[src/rtl/pulse_gen_pkg.sv]
// Shared types, constants and helpers for the multi-channel pulse generator.
package pulse_gen_pkg;

  localparam int unsigned DEFAULT_PERIOD_C = 2;
  localparam int unsigned MAX_CHANNELS     = 16;

  typedef enum logic [0:0] {
    CH_IDLE,
    CH_RUN
  } ch_state_e;

  // Channel index width, at least one bit so a single-channel build still has a port.
  function automatic int unsigned ch_idx_w(input int unsigned n);
    return (n > 1) ? $clog2(n) : 1;
  endfunction

endpackage

[src/rtl/pulse_gen_channel.sv]
// One pulse channel: period register, phase counter and registered pulse/active outputs.
// Optional high-time register when PULSE_GEN_DUTY_EN is defined.
module pulse_gen_channel
  import pulse_gen_pkg::*;
#(
  parameter int unsigned WIDTH          = 32,
  parameter int unsigned DEFAULT_PERIOD = DEFAULT_PERIOD_C
) (
  input  logic             clk,
  input  logic             rst,
  input  logic             en,
  input  logic             restart,
  input  logic             period_ld,
  input  logic [WIDTH-1:0] period_data,
`ifdef PULSE_GEN_DUTY_EN
  input  logic             duty_ld,
  input  logic [WIDTH-1:0] duty_data,
`endif
  output logic             pulse,
  output logic             active
);

  logic [WIDTH-1:0] period_q, period_d;
  logic [WIDTH-1:0] cnt_q, cnt_d;
  logic             pulse_q, pulse_d;
  ch_state_e        st_q, st_d;
  logic             phase_reset;
  logic             wrap_pulse;
  logic             run_pulse;

`ifdef PULSE_GEN_DUTY_EN
  logic [WIDTH-1:0] duty_q, duty_d;

  assign phase_reset = restart | period_ld | duty_ld;
  assign wrap_pulse  = (duty_q != '0);
  // Next count is cnt+1; stay high while still inside the high time.
  assign run_pulse   = ((cnt_q + WIDTH'(1)) < duty_q);

  always_comb begin
    duty_d = duty_q;
    if (duty_ld) duty_d = duty_data;
  end

  always_ff @(posedge clk or posedge rst) begin
    if (rst) duty_q <= WIDTH'(1);
    else     duty_q <= duty_d;
  end
`else
  assign phase_reset = restart | period_ld;
  assign wrap_pulse  = 1'b1;
  assign run_pulse   = 1'b0;
`endif

  always_comb begin
    period_d = period_q;
    cnt_d    = cnt_q;
    pulse_d  = 1'b0;
    st_d     = (en && (period_q != '0)) ? CH_RUN : CH_IDLE;
    if (period_ld) period_d = period_data;

    if (phase_reset) begin
      cnt_d = '0;
    end else if (!en || (period_q == '0)) begin
      cnt_d = '0;
    end else if (cnt_q == (period_q - WIDTH'(1))) begin
      cnt_d   = '0;
      pulse_d = wrap_pulse;
    end else begin
      cnt_d   = cnt_q + WIDTH'(1);
      pulse_d = run_pulse;
    end
  end

  always_ff @(posedge clk or posedge rst) begin
    if (rst) begin
      period_q <= WIDTH'(DEFAULT_PERIOD);
      cnt_q    <= '0;
      pulse_q  <= 1'b0;
      st_q     <= CH_IDLE;
    end else begin
      period_q <= period_d;
      cnt_q    <= cnt_d;
      pulse_q  <= pulse_d;
      st_q     <= st_d;
    end
  end

  assign pulse  = pulse_q;
  assign active = (st_q == CH_RUN);

endmodule

[src/rtl/multi_channel_pulse_generator.sv]
// N independent periodic pulse channels with programmable periods and global phase sync.
// Define PULSE_GEN_DUTY_EN to add per-channel programmable high time (duty_wr/duty_data).
module multi_channel_pulse_generator
  import pulse_gen_pkg::*;
#(
  parameter int unsigned CHANNELS       = 4,
  parameter int unsigned WIDTH          = 32,
  parameter int unsigned DEFAULT_PERIOD = DEFAULT_PERIOD_C,
  localparam int unsigned IdxW          = ch_idx_w(CHANNELS)
) (
  input  logic                clk,
  input  logic                rst,
  input  logic [CHANNELS-1:0] en,
  input  logic                sync,
  input  logic                period_wr,
  input  logic [IdxW-1:0]     period_ch,
  input  logic [WIDTH-1:0]    period_data,
`ifdef PULSE_GEN_DUTY_EN
  input  logic                duty_wr,
  input  logic [WIDTH-1:0]    duty_data,
`endif
  output logic [CHANNELS-1:0] pulse,
  output logic [CHANNELS-1:0] active
);

  logic [CHANNELS-1:0] period_ld;
`ifdef PULSE_GEN_DUTY_EN
  logic [CHANNELS-1:0] duty_ld;
`endif

  // Indices at or above CHANNELS match no slot, so such writes are dropped.
  always_comb begin
    period_ld = '0;
`ifdef PULSE_GEN_DUTY_EN
    duty_ld   = '0;
`endif
    for (int unsigned i = 0; i < CHANNELS; i++) begin
      if (period_ch == IdxW'(i)) begin
        period_ld[i] = period_wr;
`ifdef PULSE_GEN_DUTY_EN
        duty_ld[i]   = duty_wr;
`endif
      end
    end
  end

  for (genvar g = 0; g < CHANNELS; g++) begin : g_ch
    pulse_gen_channel #(
      .WIDTH          (WIDTH),
      .DEFAULT_PERIOD (DEFAULT_PERIOD)
    ) u_ch (
      .clk         (clk),
      .rst         (rst),
      .en          (en[g]),
      .restart     (sync),
      .period_ld   (period_ld[g]),
      .period_data (period_data),
`ifdef PULSE_GEN_DUTY_EN
      .duty_ld     (duty_ld[g]),
      .duty_data   (duty_data),
`endif
      .pulse       (pulse[g]),
      .active      (active[g])
    );
  end

endmodule

[config.mk]
export PLATFORM = asap7
export DESIGN_NAME = multi_channel_pulse_generator
export DESIGN_NICKNAME = d
export VERILOG_FILES = /design/src/rtl/pulse_gen_pkg.sv /design/src/rtl/pulse_gen_channel.sv /design/src/rtl/multi_channel_pulse_generator.sv
export SDC_FILE = /design/constraint.sdc
export NUM_CORES = 1
export LEC_CHECK = 0
export ABC_AREA = 1
export BUFFER_PORTS_ARGS = -buffer_cell BUFx2_ASAP7_75t_R
export CAP_MARGIN = 20
export CORE_MARGIN = 1.5
export CORE_UTILIZATION = 45
export CORNER = BC
export DETAILED_ROUTE_END_ITERATION = 16
export PLACE_DENSITY = 0.66
export SYNTH_ARGS = -nofsm -noshare
export SYNTH_HDL_FRONTEND = slang
export SYNTH_SLANG_ARGS = --single-unit
[constraint.sdc]
# times in ps, capacitances in fF
create_clock -name clk -period 1660 [get_ports clk]
set_input_delay 166 -clock clk [delete_from_list [all_inputs] [get_ports clk]]
set_output_delay 166 -clock clk [all_outputs]
set_load 2 [all_outputs]
[asap7_excerpts/config.mk]
# From asap7/config.mk (excerpt)
# The design's config.mk overrides what is set with ?=.
export DONT_USE_CELLS          = *x1p*_ASAP7* *xp*_ASAP7*
export DONT_USE_CELLS          += SDF* ICG*
export IO_PLACER_H             ?= M4
export IO_PLACER_V             ?= M5
export PLACE_DENSITY ?= 0.60
export MIN_ROUTING_LAYER       ?= M2
export MIN_CLK_ROUTING_LAYER   ?= M4
export MAX_ROUTING_LAYER       ?= M7
[asap7_excerpts/tech.lef]
# From asap7/lef/asap7_tech_1x_201209.lef (excerpt)
LAYER M2
  TYPE ROUTING ;
  DIRECTION HORIZONTAL ;
  WIDTH 0.018 ;
  PITCH 0.045 0.036 ;
END M2
LAYER M3
  TYPE ROUTING ;
  DIRECTION VERTICAL ;
  PITCH 0.036 ;
  WIDTH 0.018 ;
END M3
LAYER M4
  TYPE ROUTING ;
  DIRECTION HORIZONTAL ;
  PITCH 0.048 ;
  WIDTH 0.024 ;
END M4
LAYER M5
  TYPE ROUTING ;
  DIRECTION VERTICAL ;
  PITCH 0.048 ;
  WIDTH 0.024 ;
END M5
LAYER M6
  TYPE ROUTING ;
  DIRECTION HORIZONTAL ;
  PITCH 0.064 ;
  WIDTH 0.032 ;
END M6
LAYER M7
  TYPE ROUTING ;
  DIRECTION VERTICAL ;
  PITCH 0.064 ;
  WIDTH 0.032 ;
  TYPE ROUTING ;
  DIRECTION VERTICAL ;
END M7
# From asap7/lef/asap7sc7p5t_28_R_1x_220121a.lef (excerpt)
SITE asap7sc7p5t
  CLASS CORE ;
  SIZE 0.054 BY 0.270 ;
END asap7sc7p5t
[asap7_excerpts/setRC.tcl]
# From asap7/setRC.tcl (excerpt)
# kohm/um and fF/um, for estimates until the routed wires are extracted.
set_layer_rc -layer M2 -resistance 4.62311E-02 -capacitance 1.84542E-01
set_layer_rc -layer M3 -resistance 3.63251E-02 -capacitance 1.53955E-01
set_layer_rc -layer M4 -resistance 2.03083E-02 -capacitance 1.89434E-01
set_layer_rc -layer M5 -resistance 1.93005E-02 -capacitance 1.71593E-01
set_layer_rc -layer M6 -resistance 1.18619E-02 -capacitance 1.76146E-01
set_layer_rc -layer M7 -resistance 1.25311E-02 -capacitance 1.47030E-01
set_wire_rc -signal -resistance 3.23151E-02 -capacitance 1.73323E-01
set_wire_rc -clock -resistance 5.13971E-02 -capacitance 1.44549E-01
[asap7_excerpts/cells.lib]
/* An excerpt, not the whole library; the values are those that the flow read. Cells: for some kinds
   of gate, the type with the most total area after synthesis (run 1). Some cells of the worst setup
   path after synthesis (run 1) are included. Some of that path's arcs have their delay table, in
   full. The other tables are samples, cut to their first index points. Units and nominal
   conditions, the same in each file, are given once. Everything else is left out. */
/* asap7/lib/NLDM/asap7sc7p5t_OA_RVT_FF_nldm_211120.lib.gz */
library (asap7sc7p5t_OA_RVT_FF_nldm_211120) {
  delay_model : table_lookup;
  capacitive_load_unit (1,ff);
  leakage_power_unit : "1pW";
  time_unit : "1ps";
  voltage_unit : "1V";
  nom_temperature : 0;
  nom_voltage : 0.77;
  operating_conditions (PVT_0P77V_0C) {
    process : 1;
    temperature : 0;
    voltage : 0.77;
  }
  lu_table_template (delay_template_7x7_x1) {
    variable_1 : input_net_transition;
    variable_2 : total_output_net_capacitance;
  }
  cell (OAI21x1_ASAP7_75t_R) {
    area : 0.11664;
    pin (Y) {
      direction : output;
      function : "(!A1 * !A2) + (!B)";
      timing () {
        related_pin : "A1";
        timing_sense : negative_unate;
        timing_type : combinational;
        cell_fall (delay_template_7x7_x1) {
          index_1 ("5, 10, 20, 40, 80, 160, 320");
          index_2 ("0.72, 1.44, 2.88, 5.76, 11.52, 23.04, 46.08");
          values ( \
            "5.76011, 7.29546, 10.2493, 16.0363, 27.5401, 50.4655, 96.3125", \
            "6.50992, 8.20331, 11.2231, 17.0461, 28.5725, 51.5101, 97.3531", \
            "7.56468, 9.48916, 12.9308, 18.9553, 30.5535, 53.5439, 99.3023", \
            "8.97011, 11.4134, 15.4485, 22.4005, 34.5899, 57.5673, 103.347", \
            "10.5055, 13.7112, 18.9404, 27.3377, 41.3182, 65.6091, 111.536", \
            "11.6569, 15.9235, 22.8045, 33.9155, 51.1717, 79.2584, 127.177", \
            "11.543, 17.2271, 26.591, 41.3114, 63.7565, 98.2684, 155.139" \
          );
        }
      }
    }
    pin (A1) {
      direction : input;
      capacitance : 1.23921;
    }
    pin (A2) {
      direction : input;
      capacitance : 1.07892;
    }
    pin (B) {
      direction : input;
      capacitance : 1.37889;
    }
  }
}
/* asap7/lib/NLDM/asap7sc7p5t_SIMPLE_RVT_FF_nldm_211120.lib.gz */
library (asap7sc7p5t_SIMPLE_RVT_FF_nldm_250407) {
  lu_table_template (delay_template_7x7) {
    variable_1 : input_net_transition;
    variable_2 : total_output_net_capacitance;
  }
  cell (NAND2x1_ASAP7_75t_R) {
    area : 0.08748;
    cell_leakage_power : 73.0228;
    leakage_power () {
      value : 73.0228;
    }
    pin (Y) {
      direction : output;
      function : "(!A) + (!B)";
      timing () {
        related_pin : "A";
        timing_sense : negative_unate;
        timing_type : combinational;
        cell_rise (delay_template_7x7) {
          index_1 ("5, 10, 20, 40, 80, 160, 320");
          index_2 ("0.72, 1.44, 2.88, 5.76, 11.52, 23.04, 46.08");
          values ( \
            "7.75494, 9.7572, 13.6493, 21.2951, 36.4812, 66.7706, 127.311", \
            "9.39398, 11.4082, 15.3268, 23.0008, 38.2052, 68.507, 129.047", \
            "12.2943, 14.6909, 18.764, 26.4519, 41.6977, 72.0438, 132.584", \
            "16.4925, 19.5726, 24.8797, 33.49, 48.736, 79.0879, 139.679", \
            "22.6271, 26.6672, 33.6571, 44.9163, 62.784, 93.2773, 153.858", \
            "31.9254, 37.2873, 46.4897, 61.2265, 84.8613, 121.191, 182.38", \
            "47.13, 54.009, 65.6682, 85.2453, 116.418, 164.373, 238.201" \
          );
        }
      }
    }
    pin (A) {
      direction : input;
      capacitance : 1.07898;
    }
    pin (B) {
      direction : input;
      capacitance : 1.08055;
    }
  }
  cell (NOR2x1_ASAP7_75t_R) {
    area : 0.08748;
    cell_leakage_power : 45.8729;
    leakage_power () {
      value : 45.8729;
    }
    pin (Y) {
      direction : output;
      function : "(!A * !B)";
      timing () {
        related_pin : "B";
        timing_sense : negative_unate;
        timing_type : combinational;
        cell_fall (delay_template_7x7) {
          index_1 ("5, 10, 20, 40, 80, 160, 320");
          index_2 ("0.72, 1.44, 2.88, 5.76, 11.52, 23.04, 46.08");
          values ( \
            "5.76459, 7.58798, 11.061, 17.8188, 31.1867, 57.8425, 111.108", \
            "7.09374, 9.07232, 12.5792, 19.3799, 32.7821, 59.4597, 112.744", \
            "8.81029, 11.4265, 15.6103, 22.5113, 35.9617, 62.696, 115.993", \
            "11.1162, 14.5169, 20.0074, 28.5541, 42.3803, 69.1332, 122.453", \
            "14.1667, 18.6409, 25.8586, 37.1815, 54.4579, 82.1005, 135.469", \
            "18.2503, 24.149, 33.5791, 48.4299, 71.3225, 106.142, 161.47", \
            "23.5388, 31.4111, 43.8414, 63.4648, 93.5587, 139.744, 209.659" \
          );
        }
      }
    }
    pin (A) {
      direction : input;
      capacitance : 1.08944;
    }
    pin (B) {
      direction : input;
      capacitance : 1.10419;
    }
  }
  cell (XOR2x2_ASAP7_75t_R) {
    area : 0.16038;
    cell_leakage_power : 157.72;
    leakage_power () {
      value : 157.72;
    }
    pin (Y) {
      direction : output;
      function : "(A * !B) + (!A * B)";
    }
    pin (A) {
      direction : input;
      capacitance : 0.995826;
    }
    pin (B) {
      direction : input;
      capacitance : 1.08174;
    }
  }
}
/* asap7/lib/NLDM/asap7sc7p5t_SEQ_RVT_FF_nldm_220123.lib */
library (asap7sc7p5t_SEQ_RVT_FF_nldm_220123) {
  power_lut_template (passive_power_template_7x1) {
    variable_1 : input_transition_time;
  }
  cell (DFFASRHQNx1_ASAP7_75t_R) {
    area : 0.37908;
    leakage_power () {
      value : 190.671;
    }
    pin (QN) {
      direction : output;
      function : "IQN";
    }
    pin (CLK) {
      direction : input;
      capacitance : 0.503152;
      internal_power () {
        when : "(!D * !RESETN * !SETN * !QN)";
        rise_power (passive_power_template_7x1) {
          index_1 ("5, 10, 20");
          values ( \
            "0.3345, 0.32966, 0.324972" \
          );
        }
      }
    }
    pin (D) {
      direction : input;
      capacitance : 0.623429;
    }
    pin (RESETN) {
      direction : input;
      capacitance : 0.802909;
    }
    pin (SETN) {
      direction : input;
      capacitance : 1.16446;
    }
    ff (IQN,IQNN) {
      clear : "!SETN";
      clocked_on : "CLK";
      next_state : "!D";
      preset : "!RESETN";
    }
  }
}
After elaboration in Yosys (flattened, before gate mapping):

Cells that the tools add are included.

* register bits: 264

* $add $sub $neg: 8
* equal/unequal tests: 7
* multiplexer cells: 32
* bitwise operators: 4
* reduce and logical (&&, ||, !) cells: 21

Operators with widths (number)
* two-way mux 32 bit: 12
* adder 32 x 1 -> 32 bit (second input constant): 4
* equality test 32 bit: 4
* logical NOT 32 bit: 4
* nonzero test 32 bit: 4
* subtractor 32 x 1 -> 32 bit (second input constant): 4
* two-way mux 1 bit: 20
* equality test 2 bit (second input constant): 2
* logical AND 1 bit: 4
* logical NOT 1 bit: 4
* logical OR 1 bit: 4
* bitwise OR 1 bit: 4
* equality test 2 x 1 -> 1 bit (second input constant): 1
* logical NOT 2 bit: 1

Logic depth before layout (Yosys ltp):

Gate-level depths: netlist (run 1).

* depth after elaboration: 5
* depth in mapped cells: 16

By module:

A second synthesis (run 1) with hierarchy kept.

* cells, all modules: 2448
* area, all modules: 325.236 um^2

By module, submodules not included
* pulse_gen_channel: times used 4, cells an instance 610, area an instance 81.138 um^2, seq. area each 25.019 um^2
* multi_channel_pulse_generator: times used 1, cells an instance 8, area an instance 0.685 um^2, seq. area each 0.000 um^2

Least setup slack after synthesis (run 1):

Ideal clock, no wire load.

* kind: register to register
* start: reg g_ch[0].u_ch.period_q[1]
* end: reg g_ch[0].u_ch.cnt_q[11]
* library setup time: 15.0 ps
* arrival time: 283.9 ps
* slack: 1361.1 ps
* stages on the path, launching flop included: 15
* buffers on the path: 1
* period minus slack after synthesis: 298.9 ps
* cell sequence: DFFASRHQNx1 > NAND2x2 > NOR2x2 > NAND2x2 > NOR2x2 > NAND2x2 > NOR2x2 > XOR2x2 > NOR2x1 > NAND2x1 > NOR2x1 > NAND2x1 > OAI21x1 > BUFx6f > NOR2x2

* cells in the longest elaborated chain, start to end: 5

Ends and longest elaborated chain
* from (decl): line pulse_gen_channel.sv:23 `logic [WIDTH-1:0] period_q, period_d;`
* from (signal assigned): line pulse_gen_channel.sv:76 `period_q <= WIDTH'(DEFAULT_PERIOD);`
* from (signal assigned): line pulse_gen_channel.sv:81 `period_q <= period_d;`
* subtractor 32 x 1 -> 32 bit: line pulse_gen_channel.sv:65 `end else if (cnt_q == (period_q - WIDTH'(1))) begin`
* equality test 32 bit: line pulse_gen_channel.sv:65
* two-way mux 32 bit: line pulse_gen_channel.sv:65
* two-way mux 32 bit (*): line pulse_gen_channel.sv:63 `end else if (!en || (period_q == '0)) begin`
* two-way mux 32 bit (*): line pulse_gen_channel.sv:61 `if (phase_reset) begin`
* net g_ch[0].u_ch.cnt_d[11]: line pulse_gen_channel.sv:24 `logic [WIDTH-1:0] cnt_q, cnt_d;`
* to (signal assigned): line pulse_gen_channel.sv:82 `cnt_q <= cnt_d;`
* to (decl): line pulse_gen_channel.sv:24

Mark *: on every way through the listed nets, which the timed path passes. The rest lies on a longest branch.
A chain may end at the register's enable or synchronous reset.

Worst setup path in the final report (run 1):

* start: reg g_ch[0].u_ch.period_q[0]
* end: reg g_ch[0].u_ch.cnt_q[31]

Same word-level chain as after synthesis.

Use of the excerpt's cells after synthesis (run 1):

Cells by type
* DFFASRHQNx1: number 264, total area 100.077 um^2
* NOR2x1: number 420, total area 36.742 um^2
* NAND2x1: number 352, total area 30.793 um^2
* XOR2x2: number 172, total area 27.585 um^2
* OAI21x1: number 88, total area 10.264 um^2
* other types (29): number 1048, total area 106.463 um^2
* all cells: number 2344, total area 311.925 um^2

Cell delays on the worst setup path before layout (run 1):

Ideal clock, no wire load.

* kind: register to register
* clock arrival at the launching flip-flop: 0.0 ps

Arc by arc
* DFFASRHQNx1: pins CLK to QN, transitions rise to fall, slew at the input 0.0 ps, output load 5.72 fF, arc delay 54.7 ps
* NAND2x2: pins B to Y, transitions fall to rise, slew at the input 40.3 ps, output load 5.30 fF, arc delay 22.1 ps
* NOR2x2: pins A to Y, transitions rise to fall, slew at the input 26.1 ps, output load 10.48 fF, arc delay 24.3 ps
* NAND2x2: pins B to Y, transitions fall to rise, slew at the input 33.1 ps, output load 3.34 fF, arc delay 16.5 ps
* NOR2x2: pins A to Y, transitions rise to fall, slew at the input 19.1 ps, output load 7.19 fF, arc delay 18.3 ps
* NAND2x2: pins B to Y, transitions fall to rise, slew at the input 24.4 ps, output load 5.49 fF, arc delay 18.2 ps
* NOR2x2: pins B to Y, transitions rise to fall, slew at the input 25.1 ps, output load 2.08 fF, arc delay 10.8 ps
* XOR2x2: pins A to Y, transitions fall to rise, slew at the input 11.8 ps, output load 2.21 fF, arc delay 26.8 ps
* NOR2x1: pins B to Y, transitions rise to fall, slew at the input 11.3 ps, output load 1.05 fF, arc delay 8.2 ps
* NAND2x1: pins A to Y, transitions fall to rise, slew at the input 10.0 ps, output load 1.10 fF, arc delay 10.5 ps
* NOR2x1: pins B to Y, transitions rise to fall, slew at the input 12.4 ps, output load 1.08 fF, arc delay 8.6 ps
* NAND2x1: pins B to Y, transitions fall to rise, slew at the input 12.6 ps, output load 1.24 fF, arc delay 10.0 ps
* OAI21x1: pins A1 to Y, transitions rise to fall, slew at the input 14.5 ps, output load 6.19 fF, arc delay 18.8 ps
* BUFx6f: pins A to Y, transitions fall to fall, slew at the input 31.9 ps, output load 22.22 fF, arc delay 28.1 ps
* NOR2x2: pins B to Y, transitions fall to rise, slew at the input 22.9 ps, output load 0.62 fF, arc delay 8.0 ps

* arrival time: 283.9 ps
* data required time: 1645.0 ps
* slack: 1361.1 ps

==> results.ini, run 1 <==
[synth]
synth-simple-area-share_pct = 34.9
ys_warn_count = 1
synth_most_common_cell = NOR2x1
synth.cell_area_sq_um = 312
yosysTopAreaCellShare_pct = 32.1
yosysSeqAreaShare_pct = 32.1
synth_area_leaders = DFFASRHQNx1, NOR2x1, NAND2x1, XOR2x2, AOI21x1
synth-seq-cells = 264
synth_comb_area_leader = simple AND/OR/NAND/NOR gates
synth_commonest_cells = NOR2x1, NAND2x1, DFFASRHQNx1
synth_fa_ha_area_share_pct = 0
synth_xor_area_share_pct = 12.7
netlist_instances = 2344
syn_area_per_cell_sq_um = 0.133
synth_compound_area_share_pct = 14.2
ys.flop_type = DFFASRHQNx1
ys_types = 34
synthArstFlopShare_pct = 100
yosysTopAreaCell = DFFASRHQNx1

[clock_network]
clk_pin_slew_worst_paths_ps = 14
cts_sinks = 264
clock_latency_ps = 69
clock_path_buffers = 3
cts_resized = 0
cts_buffers = 17
cts-root-buf = BUFx8
post-cts-setup-buffers = 0
cts_tree = done
cts_hold_buf = 0
h-tree-depth = 1

[sta]
hold_viol_final = 0
max_freq_ghz = 2.41
slew-limit-headroom_pct = 21.3
period_share_pct = 25.0
drv_slew = 0
setup_viol = 0
timing_worst_slew_pin_value_ps = 252
fin_crit_ps = 415
setup_tns_ps = 0
rsz0062_at_grt = no
fin_skew_ps = 7.37

[routing]
wire_per_inst_um = 2.09
dr.pass1.iters = 4
vias = 19600
drtAntennaViolNets = 0
drc = 0
first_iter_violations = 368
routed_wl_um = 5940
vias_per_cell = 6.88

[cells_and_area]
diodes = 0
final_cell_area_sq_um = 334
num-fill-cells = 3612
post-route-util_pct = 48.5
nets = 2630
drive_above_1_share_pct = 18.7
areaGrowthSynthToFinish_pct = 7.17
finalNonFillerCells = 2842

[min_path]
holdPathStages = 3
worstHoldStart = g_ch[3].u_ch.cnt_q[27]$_DFF_PP0_
hp-class = reg -> reg
holdPathEnd = g_ch[3].u_ch.cnt_q[28]$_DFF_PP0_

[die]
coreArea_sq_um = 689
initial_core_util_pct = 45.3
die_area_sq_um = 860
num_io_pins = 50
row_count = 97
die_y_um = 29.3
fp.dieW_um = 29.3

[power_and_ir_drop]
power_leakage_uw = 0.171
pwr-share-comb_pct = 36.8
powerDensity_nw_per_um2 = 2030
p_int_uw = 400
p_clk_share_pct = 29.4
switching_share_pct = 41.0
seq_power_share_pct = 33.8
power_switching_uw = 277
ir_worst_vdd_mv = 1.35

[global_routing]
grtUsagem2_pct = 20.1
gr-usage-all-layers_pct = 8.22
grt_pass1_vias = 17700
grt-busiest-layer = M2
m4_usage_pct = 1.06
grt_pass1_wl_um = 9350
grt-ovfl-total = 0
grtUsagem3_pct = 17.5
grt_start_max_net_pins = 125

[worst_setup_path]
crit_family = simple AND/OR/NAND/NOR gates
rrSetupSlack_ps = 1245
path_max_fanout = 21
critPathKind = reg -> reg
critPathCaptureType = flop
rr_endpoint = g_ch[0].u_ch.cnt_q[31]$_DFF_PP0_
path_cells = NAND2x2 -> NOR2x2 -> NAND2x2 -> NOR2x2 -> NAND2x2 -> NOR2x2 -> NAND2x1 -> XNOR2x2 -> NOR3x1 -> NAND2x1 -> OAI21x1 -> BUFx3 -> NOR2x1
reg2reg_from = g_ch[0].u_ch.period_q[0]$_DFFE_PP0P_
start_kind = flop
cpMaxStageDelayCell = OAI21x1
cp.arrival_ps = 479
r2r_cells = 13
required_ps = 1723
critical_path_buf_inv_count = 1
slowest_delay_ps = 73

[placed_design]
gp_congestion = 0.562
placed_area_sq_um = 326
dpl.cell_count = 2811
io_buffers = 49
dpl.hpwl_um = 4610

[outcome]
status = complete, no violations

[run]
max-cap-violations = 0

==> per-layer routing <==
metal  wire, um  vias to the layer above  part of all wire, %
M5          103                        0                  1.7
M6            0                        0                    0
M1            -                     7588                    -
M7            0                        -                    0
M4          301                       75                  5.1
M3         3060                      653                   51
M2         2480                    11200                   42
==> metrics by stage <==
stage          worst slack (ps)  hold slack, ps  total power, uW
6_report                   1245            55.3              677
3_5_place_dp               1178            55.4              481
3_3_place_gp               1180            55.5              479
2_1_floorplan               809            51.2              463
4_1_cts                    1245            56.1              680
5_1_grt                    1224            58.3              700
==> worst max path at each step <==
| stage | startpoint | end | slack (ps) | depth (start not counted) |
|---|---|---|---|---|
| global route | g_ch[0].u_ch.period_q[0]$_DFFE_PP0P_ | g_ch[0].u_ch.cnt_q[1]$_DFF_PP0_ | 1224 | 13 |
| floorplan | rst | g_ch[0].u_ch.period_q[1]$_DFFE_PP1P_ | 809 | 1 |
| global placement | period_ch[1] | g_ch[0].u_ch.cnt_q[31]$_DFF_PP0_ | 1180 | 8 |
| detailed placement | period_ch[1] | g_ch[0].u_ch.cnt_q[31]$_DFF_PP0_ | 1178 | 8 |
| finish | g_ch[0].u_ch.period_q[0]$_DFFE_PP0P_ | g_ch[0].u_ch.cnt_q[31]$_DFF_PP0_ | 1245 | 13 |
| CTS | g_ch[0].u_ch.period_q[0]$_DFFE_PP0P_ | g_ch[0].u_ch.cnt_q[31]$_DFF_PP0_ | 1245 | 13 |
==> cell type report <==
cell class / count / area (sq um) / area share, %
Multi-Input combinational cell: 1753 / 193 / 57.7
Timing Repair Buffer: 58 / 4.71 / 1.41
Clock inverter: 12 / 2.73 / 0.816
Inverter: 230 / 10.2 / 3.04
Clock buffer: 18 / 5.25 / 1.57
Tap cell: 243 / 7.09 / 2.12
Tie cell: 264 / 11.5 / 3.45
Sequential cell: 264 / 100 / 29.9
==> worst reg2reg max path: cells and delay by family, from the launching register on <==
kind / cells / stage delay, ps
AND/OR/NAND/NOR: 10 / 184
AO/OA/AOI/OAI: 1 / 74
flip-flops: 1 / 63
buffers and inverters: 1 / 61
XOR/XNOR: 1 / 29
==> power groups by stage <==
stage                     Combinational (uW)  Sequential, uW  Clock (uW)
after floorplan                          242             221           0
after global placement                   247             232           0
after detailed placement                 249             232           0
after CTS                                250             229         201
after global routing                     261             231         209
final                                    249             229         199
==> registers in the layout (all words and copies together) (netlist names) <==
name                count
g_ch.u_ch.pulse         4
g_ch.u_ch.active        4
g_ch.u_ch.period_q    128
g_ch.u_ch.cnt_q       128
==> layout by cell type (no fill, tap or decap), types with 2 or more instances in the layout <==
| cell type | n |
|---|---|
| AND2x2 | 47 |
| AND3x1 | 35 |
| AND3x2 | 2 |
| AND4x1 | 7 |
| AO21x1 | 152 |
| AOI211x1 | 3 |
| AOI21x1 | 151 |
| BUFx16f | 15 |
| BUFx2 | 49 |
| BUFx3 | 6 |
| BUFx6f | 2 |
| BUFx8 | 3 |
| CKINVDCx5p33 | 2 |
| CKINVDCx6p67 | 3 |
| DFFASRHQNx1 | 264 |
| INVx1 | 225 |
| INVx2 | 2 |
| INVx3 | 4 |
| INVx5 | 3 |
| NAND2x1 | 352 |
| NAND2x2 | 17 |
| NAND3x1 | 88 |
| NAND3x2 | 3 |
| NOR2x1 | 418 |
| NOR2x2 | 38 |
| NOR3x1 | 33 |
| NOR3x2 | 3 |
| OA21x2 | 20 |
| OAI21x1 | 88 |
| OR2x2 | 14 |
| OR3x1 | 16 |
| OR4x1 | 10 |
| OR5x1 | 6 |
| TIEHIx1 | 264 |
| XNOR2x2 | 75 |
| XOR2x2 | 172 |
==> kinds of logic (layout without fill, tap and decap cells) <==
logic type,count (synthesis),after routing
buffers and inverters,326,318
AOI/OAI and AO/OA,417,417
other,1,264
and+or+nand+nor,1089,1089
DFF,264,264
xor gates and xnor gates,247,247
Note: power is estimated with default switching activity, not from simulation.
==> run 2: changes to the inputs <==
--- a/config.mk
+++ b/config.mk
@@ -5,7 +5,7 @@
 export SDC_FILE = /design/constraint.sdc
 export NUM_CORES = 1
 export LEC_CHECK = 0
-export ABC_AREA = 1
+export ABC_AREA = 0
 export BUFFER_PORTS_ARGS = -buffer_cell BUFx2_ASAP7_75t_R
 export CAP_MARGIN = 20
 export CORE_MARGIN = 1.5
==> constraint.sdc (replaced) <==
# times in ps, capacitances in fF
create_clock -name clk -period 430 [get_ports clk]
set_input_delay 43 -clock clk [delete_from_list [all_inputs] [get_ports clk]]
set_output_delay 43 -clock clk [all_outputs]
set_load 2 [all_outputs]
==> run 2 against run 1 <==
  * Cell count is 28% lower
  * Area after synthesis is 24% lower
  * Utilization is 1.8 points higher
  * Non-clock buffer count is 46 higher
  * Die area is 22% lower
  * Synthesized cell count is 34% lower
  * Clock power grew to 3.5 times the previous value
  * Critical path depth is 5 lower
  * Sequential share of layout area is 8.2 points higher
  * Critical endpoint is now g_ch[3].u_ch.cnt_q[25]$_DFF_PP0_
  * Largest cell class unchanged
==> results.ini, run 2 <==
[sta]
hold_viol_final = 0
setup_viol = 0
setup_tns_ps = 0
fin_skew_ps = 5.95
drv_slew = 0
layout_setup_ws_ps = 60.3
max_freq_ghz = 2.70
rsz0062_at_grt = no
timing_worst_slew_pin_value_ps = 150
fin_crit_ps = 370
period_share_pct = 86.0
slew-limit-headroom_pct = 53.0

[global_routing]
gr-usage-all-layers_pct = 8.22
grt_start_max_net_pins = 73
grt-ovfl-total = 0
grt_pass1_wl_um = 7300
grt_pass1_vias = 13700

[cells_and_area]
areaGrowthSynthToFinish_pct = 10.5
num-fill-cells = 2655
final_cell_area_sq_um = 262
final_cell_mix = DFFASRHQNx1, TIEHIx1, NAND2x1, OA21x2, XNOR2x2
diodes = 0
largestRegisters = g_ch.u_ch.cnt_q: 128 flops, g_ch.u_ch.period_q: 128 flops
nets = 1903
drive_above_1_share_pct = 32.0

[power_and_ir_drop]
power_uw = 2110
powerDensity_nw_per_um2 = 8040
ir_worst_vdd_mv = 3.05
power_leakage_uw = 0.136

[synth]
netlist_instances = 1557
yosysSeqAreaShare_pct = 42.2
synth_comb_area_leader = simple AND/OR/NAND/NOR gates
ys_warn_count = 1
ys_types = 36
synth_compound_area_share_pct = 12.0
ys.flop_type = DFFASRHQNx1
synthArstFlopShare_pct = 100
synth_fa_ha_area_share_pct = 0
synth-simple-area-share_pct = 26.1
yosysTopAreaCellShare_pct = 42.2
synth-seq-cells = 264
synth_area_leaders = DFFASRHQNx1, XNOR2x2, XOR2x2, NAND2x1, OA21x2
yosysTopAreaCell = DFFASRHQNx1
synth_xor_area_share_pct = 16.1
synth.cell_area_sq_um = 237
synth_commonest_cells = DFFASRHQNx1, NAND2x1, OA21x2
syn_area_per_cell_sq_um = 0.152
synth_most_common_cell = DFFASRHQNx1

[die]
coreArea_sq_um = 521
fp.dieW_um = 26.0
die_area_sq_um = 674
row_count = 84
initial_core_util_pct = 45.6
die_y_um = 26.0
num_io_pins = 50

[worst_setup_path]
required_ps = 481
slowest_delay_ps = 61
critPathMostFrequentCell = OR5x1
critPathCaptureType = flop
cpMaxStageDelayCell = DFFASRHQNx1
path_cells = OR5x1 -> OR4x2 -> OR3x2 -> OR5x1 -> OR5x1 -> OR3x1 -> XOR2x2 -> AND3x2
r2r_cells = 8
path_max_fanout = 7
critPathKind = reg -> reg
cp.arrival_ps = 421
start_kind = flop

[routing]
vias = 15600
first_iter_violations = 414
vias_per_cell = 7.66
wire_per_inst_um = 2.30
drtAntennaViolNets = 0
drc = 0
dr.pass1.iters = 4
routed_wl_um = 4690

[outcome]
status = complete, no violations

[clock_network]
cts_tree = done
post-cts-setup-buffers = 0
clock_path_buffers = 3
cts-root-buf = BUFx8
clock_latency_ps = 66
h-tree-depth = 1
cts_sinks = 264
cts_buffers = 16
clk_pin_slew_worst_paths_ps = 14

[placed_design]
io_buffers = 49
placed_area_sq_um = 253
gp_congestion = 0.578
dpl.hpwl_um = 3410
dp_slack_ps = 62.8

[min_path]
hp-class = in -> reg
holdPathStages = 4

[run]
max-cap-violations = 0

==> run 2: per-stage QoR <==
| stage | utilization [%] | hold WS (ps) | cells |
|---|---|---|---|
| after floorplan | - | 43.1 | 1820 |
| after global placement | 48.6 | 48.6 | 1972 |
| after detailed placement | 48.6 | 48.9 | 1972 |
| after CTS | 50.4 | 0.103 | 2038 |
| after global routing | 50.4 | 4.51 | 2039 |
| final | 50.4 | 6.16 | 2039 |
==> run 2: timing repair <==
| item | in CTS | in global routing |
|---|---|---|
| endpoints found under the hold margin | 123 | 4 |
| resized for setup | 0 | 0 |
| hold buffers | 38 | 1 |
==> run 2: power by group <==
part / total (uW) / internal (uW) / switching (uW) / leakage (uW)
Sequential: 900 / 764 / 136 / 0.0295
Combinational: 504 / 302 / 202 / 0.100
Clock: 704 / 347 / 356 / 0.00587
Total: 2110 / 1410 / 694 / 0.136
==> run 2: layout make-up <==
class | instances | area [sq um] | area share [%]
inverters | 58 | 2.60 | 0.990
multi-input cells | 1153 | 129 | 49.1
clock inverters | 11 | 1.46 | 0.556
tie cells | 264 | 11.5 | 4.40
flip-flops and latches | 264 | 100 | 38.2
well taps | 168 | 4.90 | 1.87
clock buffers | 17 | 5.02 | 1.91
repair buffers | 104 | 7.93 | 3.02
==> run 2: cells by family after synthesis <==
group,after synthesis
buffers and inverters,139
other,1
xor gates and xnor gates,239
and+or+nand+nor,652
AOI/OAI and AO/OA,262
DFF,264
==> run 2: worst paths after layout <==
kind	slack, ps	to	start
hold reg to reg	49	g_ch[2].u_ch.cnt_q[29]$_DFF_PP0_	g_ch[2].u_ch.cnt_q[29]$_DFF_PP0_
setup reg to reg	60	g_ch[3].u_ch.cnt_q[25]$_DFF_PP0_	g_ch[3].u_ch.cnt_q[0]$_DFF_PP0_
hold / removal	6	g_ch[2].u_ch.active$_DFF_PP0_	en[2]
max in group asynchronous	290	g_ch[0].u_ch.period_q[31]$_DFFE_PP0P_	rst
min in group asynchronous	6	g_ch[3].u_ch.cnt_q[5]$_DFF_PP0_	rst
setup / recovery	60	g_ch[3].u_ch.cnt_q[25]$_DFF_PP0_	g_ch[3].u_ch.cnt_q[0]$_DFF_PP0_
==> run 2: metal layers <==
metal	wire (um)	track usage [%]	up-vias
M2	1940	20.7	9107
M5	123	1.60	0
M6	0	0	0
M7	0	0.0166	-
M3	2350	16.7	631
M1	-	-	5788
M4	272	1.02	87
==> run 2: critical path, delay by kind of cell (launching register included) <==
kind             cells  cell delay [ps]
XOR/XNOR             1               26
flip-flops           1               61
AND/OR/NAND/NOR      7              267
==> run 3: changes to the inputs <==
--- a/config.mk
+++ b/config.mk
@@ -9,10 +9,11 @@
 export BUFFER_PORTS_ARGS = -buffer_cell BUFx2_ASAP7_75t_R
 export CAP_MARGIN = 20
 export CORE_MARGIN = 1.5
-export CORE_UTILIZATION = 45
+export CORE_UTILIZATION = 40
 export CORNER = BC
 export DETAILED_ROUTE_END_ITERATION = 16
-export PLACE_DENSITY = 0.66
+export PLACE_DENSITY = 0.61
+export SETUP_SLACK_MARGIN = 15.0
 export SYNTH_ARGS = -nofsm -noshare
 export SYNTH_HDL_FRONTEND = slang
 export SYNTH_SLANG_ARGS = --single-unit
==> run 3 against run 2 <==
  * Critical path type unchanged
  * Critical path depth is the same
  * Sequential power is essentially flat
  * Cell area is essentially flat
  * Cell count grew 0.39%
  * Clock power shrank 1%
  * Sequential share of layout area is essentially flat
  * Via count grew 0.26%
  * The run now ends with negative hold slack unresolved
==> results.ini, run 3 (synthesized netlist as in run 2, its figures left out) <==
[routing]
drtAntennaViolNets = 0
vias = 15700
routed_wl_um = 4870
vias_per_cell = 7.65
first_iter_violations = 414
drc = 0
dr.pass1.iters = 4
wire_per_inst_um = 2.38

[placed_design]
dpl.hpwl_um = 3530
gp_congestion = 0.585
io_buffers = 49
dp_slack_ps = 62.6

[power_and_ir_drop]
p_clk_share_pct = 33.2
powerDensity_nw_per_um2 = 8020
switching_share_pct = 32.4
seq_power_share_pct = 42.8
ir_worst_vdd_mv = 3.92
p_int_uw = 1420
power_leakage_uw = 0.136
power_switching_uw = 681
pwr-share-comb_pct = 24.0
power_uw = 2100

[worst_setup_path]
required_ps = 479
path_max_fanout = 7
cp.arrival_ps = 423
start_kind = flop
critPathCaptureType = flop
critPathKind = reg -> reg

[cells_and_area]
final_cell_mix = DFFASRHQNx1, TIEHIx1, NAND2x1, OA21x2, XNOR2x2
largestRegisters = g_ch.u_ch.cnt_q: 128 flops, g_ch.u_ch.period_q: 128 flops
areaGrowthSynthToFinish_pct = 10.4
diodes = 0
drive_above_1_share_pct = 31.9
nets = 1902

[clock_network]
h-tree-depth = 1
clk_pin_slew_worst_paths_ps = 12
clock_latency_ps = 68
clock_path_buffers = 3
cts_buffers = 16
cts_resized = 0
post-cts-setup-buffers = 0
cts_hold_buf = 38
cts_tree = done
cts_sinks = 264
cts-root-buf = BUFx8

[sta]
timing_worst_slew_pin_value_ps = 189
max_freq_ghz = 2.68
hold_ws_ps = -1.23
setup_tns_ps = 0
fin_skew_ps = 8.00
rsz0062_at_grt = no
layout_setup_ws_ps = 56.8
period_share_pct = 86.8
fin_crit_ps = 373
slew-limit-headroom_pct = 40.9
setup_viol = 0
hold_viol_final = 2
drv_slew = 0

[global_routing]
grt-ovfl-total = 0
gr-usage-all-layers_pct = 7.74
grt_start_max_net_pins = 68
grt_pass1_vias = 13800
grt_pass1_wl_um = 7480

[die]
num_io_pins = 50
fp.dieW_um = 27.4
die_y_um = 27.4
initial_core_util_pct = 40.6
coreArea_sq_um = 584
row_count = 89
die_area_sq_um = 749

[min_path]
hp-class = in -> async

[outcome]
status = finished with violations
violations = negative hold slack

[run]
max-cap-violations = 0

## run 3: path summary, 6_finish.rpt
path,startpoint,end,slack [ps],cells after the start
max,g_ch[3].u_ch.cnt_q[0]$_DFF_PP0_,g_ch[3].u_ch.cnt_q[25]$_DFF_PP0_,57,8
min,rst,g_ch[3].u_ch.cnt_q[5]$_DFF_PP0_,-1,3
max reg2reg,g_ch[3].u_ch.cnt_q[0]$_DFF_PP0_,g_ch[3].u_ch.cnt_q[25]$_DFF_PP0_,57,8
min reg2reg,g_ch[2].u_ch.cnt_q[29]$_DFF_PP0_,g_ch[2].u_ch.cnt_q[29]$_DFF_PP0_,49,1
max in group asynchronous,rst,g_ch[0].u_ch.period_q[26]$_DFFE_PP0P_,288,4
min in group clk,period_data[31],g_ch[3].u_ch.period_q[31]$_DFFE_PP0P_,5,2
## run 3: power groups by stage
stage,Sequential (uW),Clock (uW),Combinational (uW)
finish,900,697,504
global route,906,734,524
CTS,899,707,504
detailed placement,913,0,495
global placement,913,0,491
floorplan,885,0,467
## run 3: layer usage
metal  up-vias  global-route usage, %  routed length [um]
M1        5785                      -                   -
M2        9207                   19.5                2050
M3         575                   15.8                2430
M4          84                  0.896                 266
M5           2                   1.45                 116
M6           0                      0                   0
M7           -                      0                   0
## run 3: layout make-up
type | count | area (sq um)
tie | 264 | 11.5
tap | 178 | 5.19
inverter | 58 | 2.60
clock inverter | 8 | 0.685
fill | 2913 | 322
timing repair buffer | 103 | 7.92
sequential | 264 | 100
clock buffer | 19 | 5.26
multi-input combinational | 1153 | 129
## run 3: metrics by stage
| stage | hold WS, ps | util (%) | instance area (sq um) | instances |
|---|---|---|---|---|
| global placement | 48.2 | 43.4 | 253 | 1982 |
| CTS | 1.17 | 44.9 | 262 | 2047 |
| global route | 0.993 | 44.9 | 262 | 2047 |
| floorplan | 43.1 | - | 249 | 1820 |
| detailed placement | 49.3 | 43.4 | 253 | 1982 |
| finish | -1.23 | 44.9 | 262 | 2047 |
## run 3: worst max-delay path: stages (launching register included)
cell and delay (ps):
DFFASRHQNx1 60, OR5x1 48, OR4x2 44, OR3x2 33
OR5x1 51, OR5x1 45, OR3x1 27, XOR2x2 26
AND3x2 20
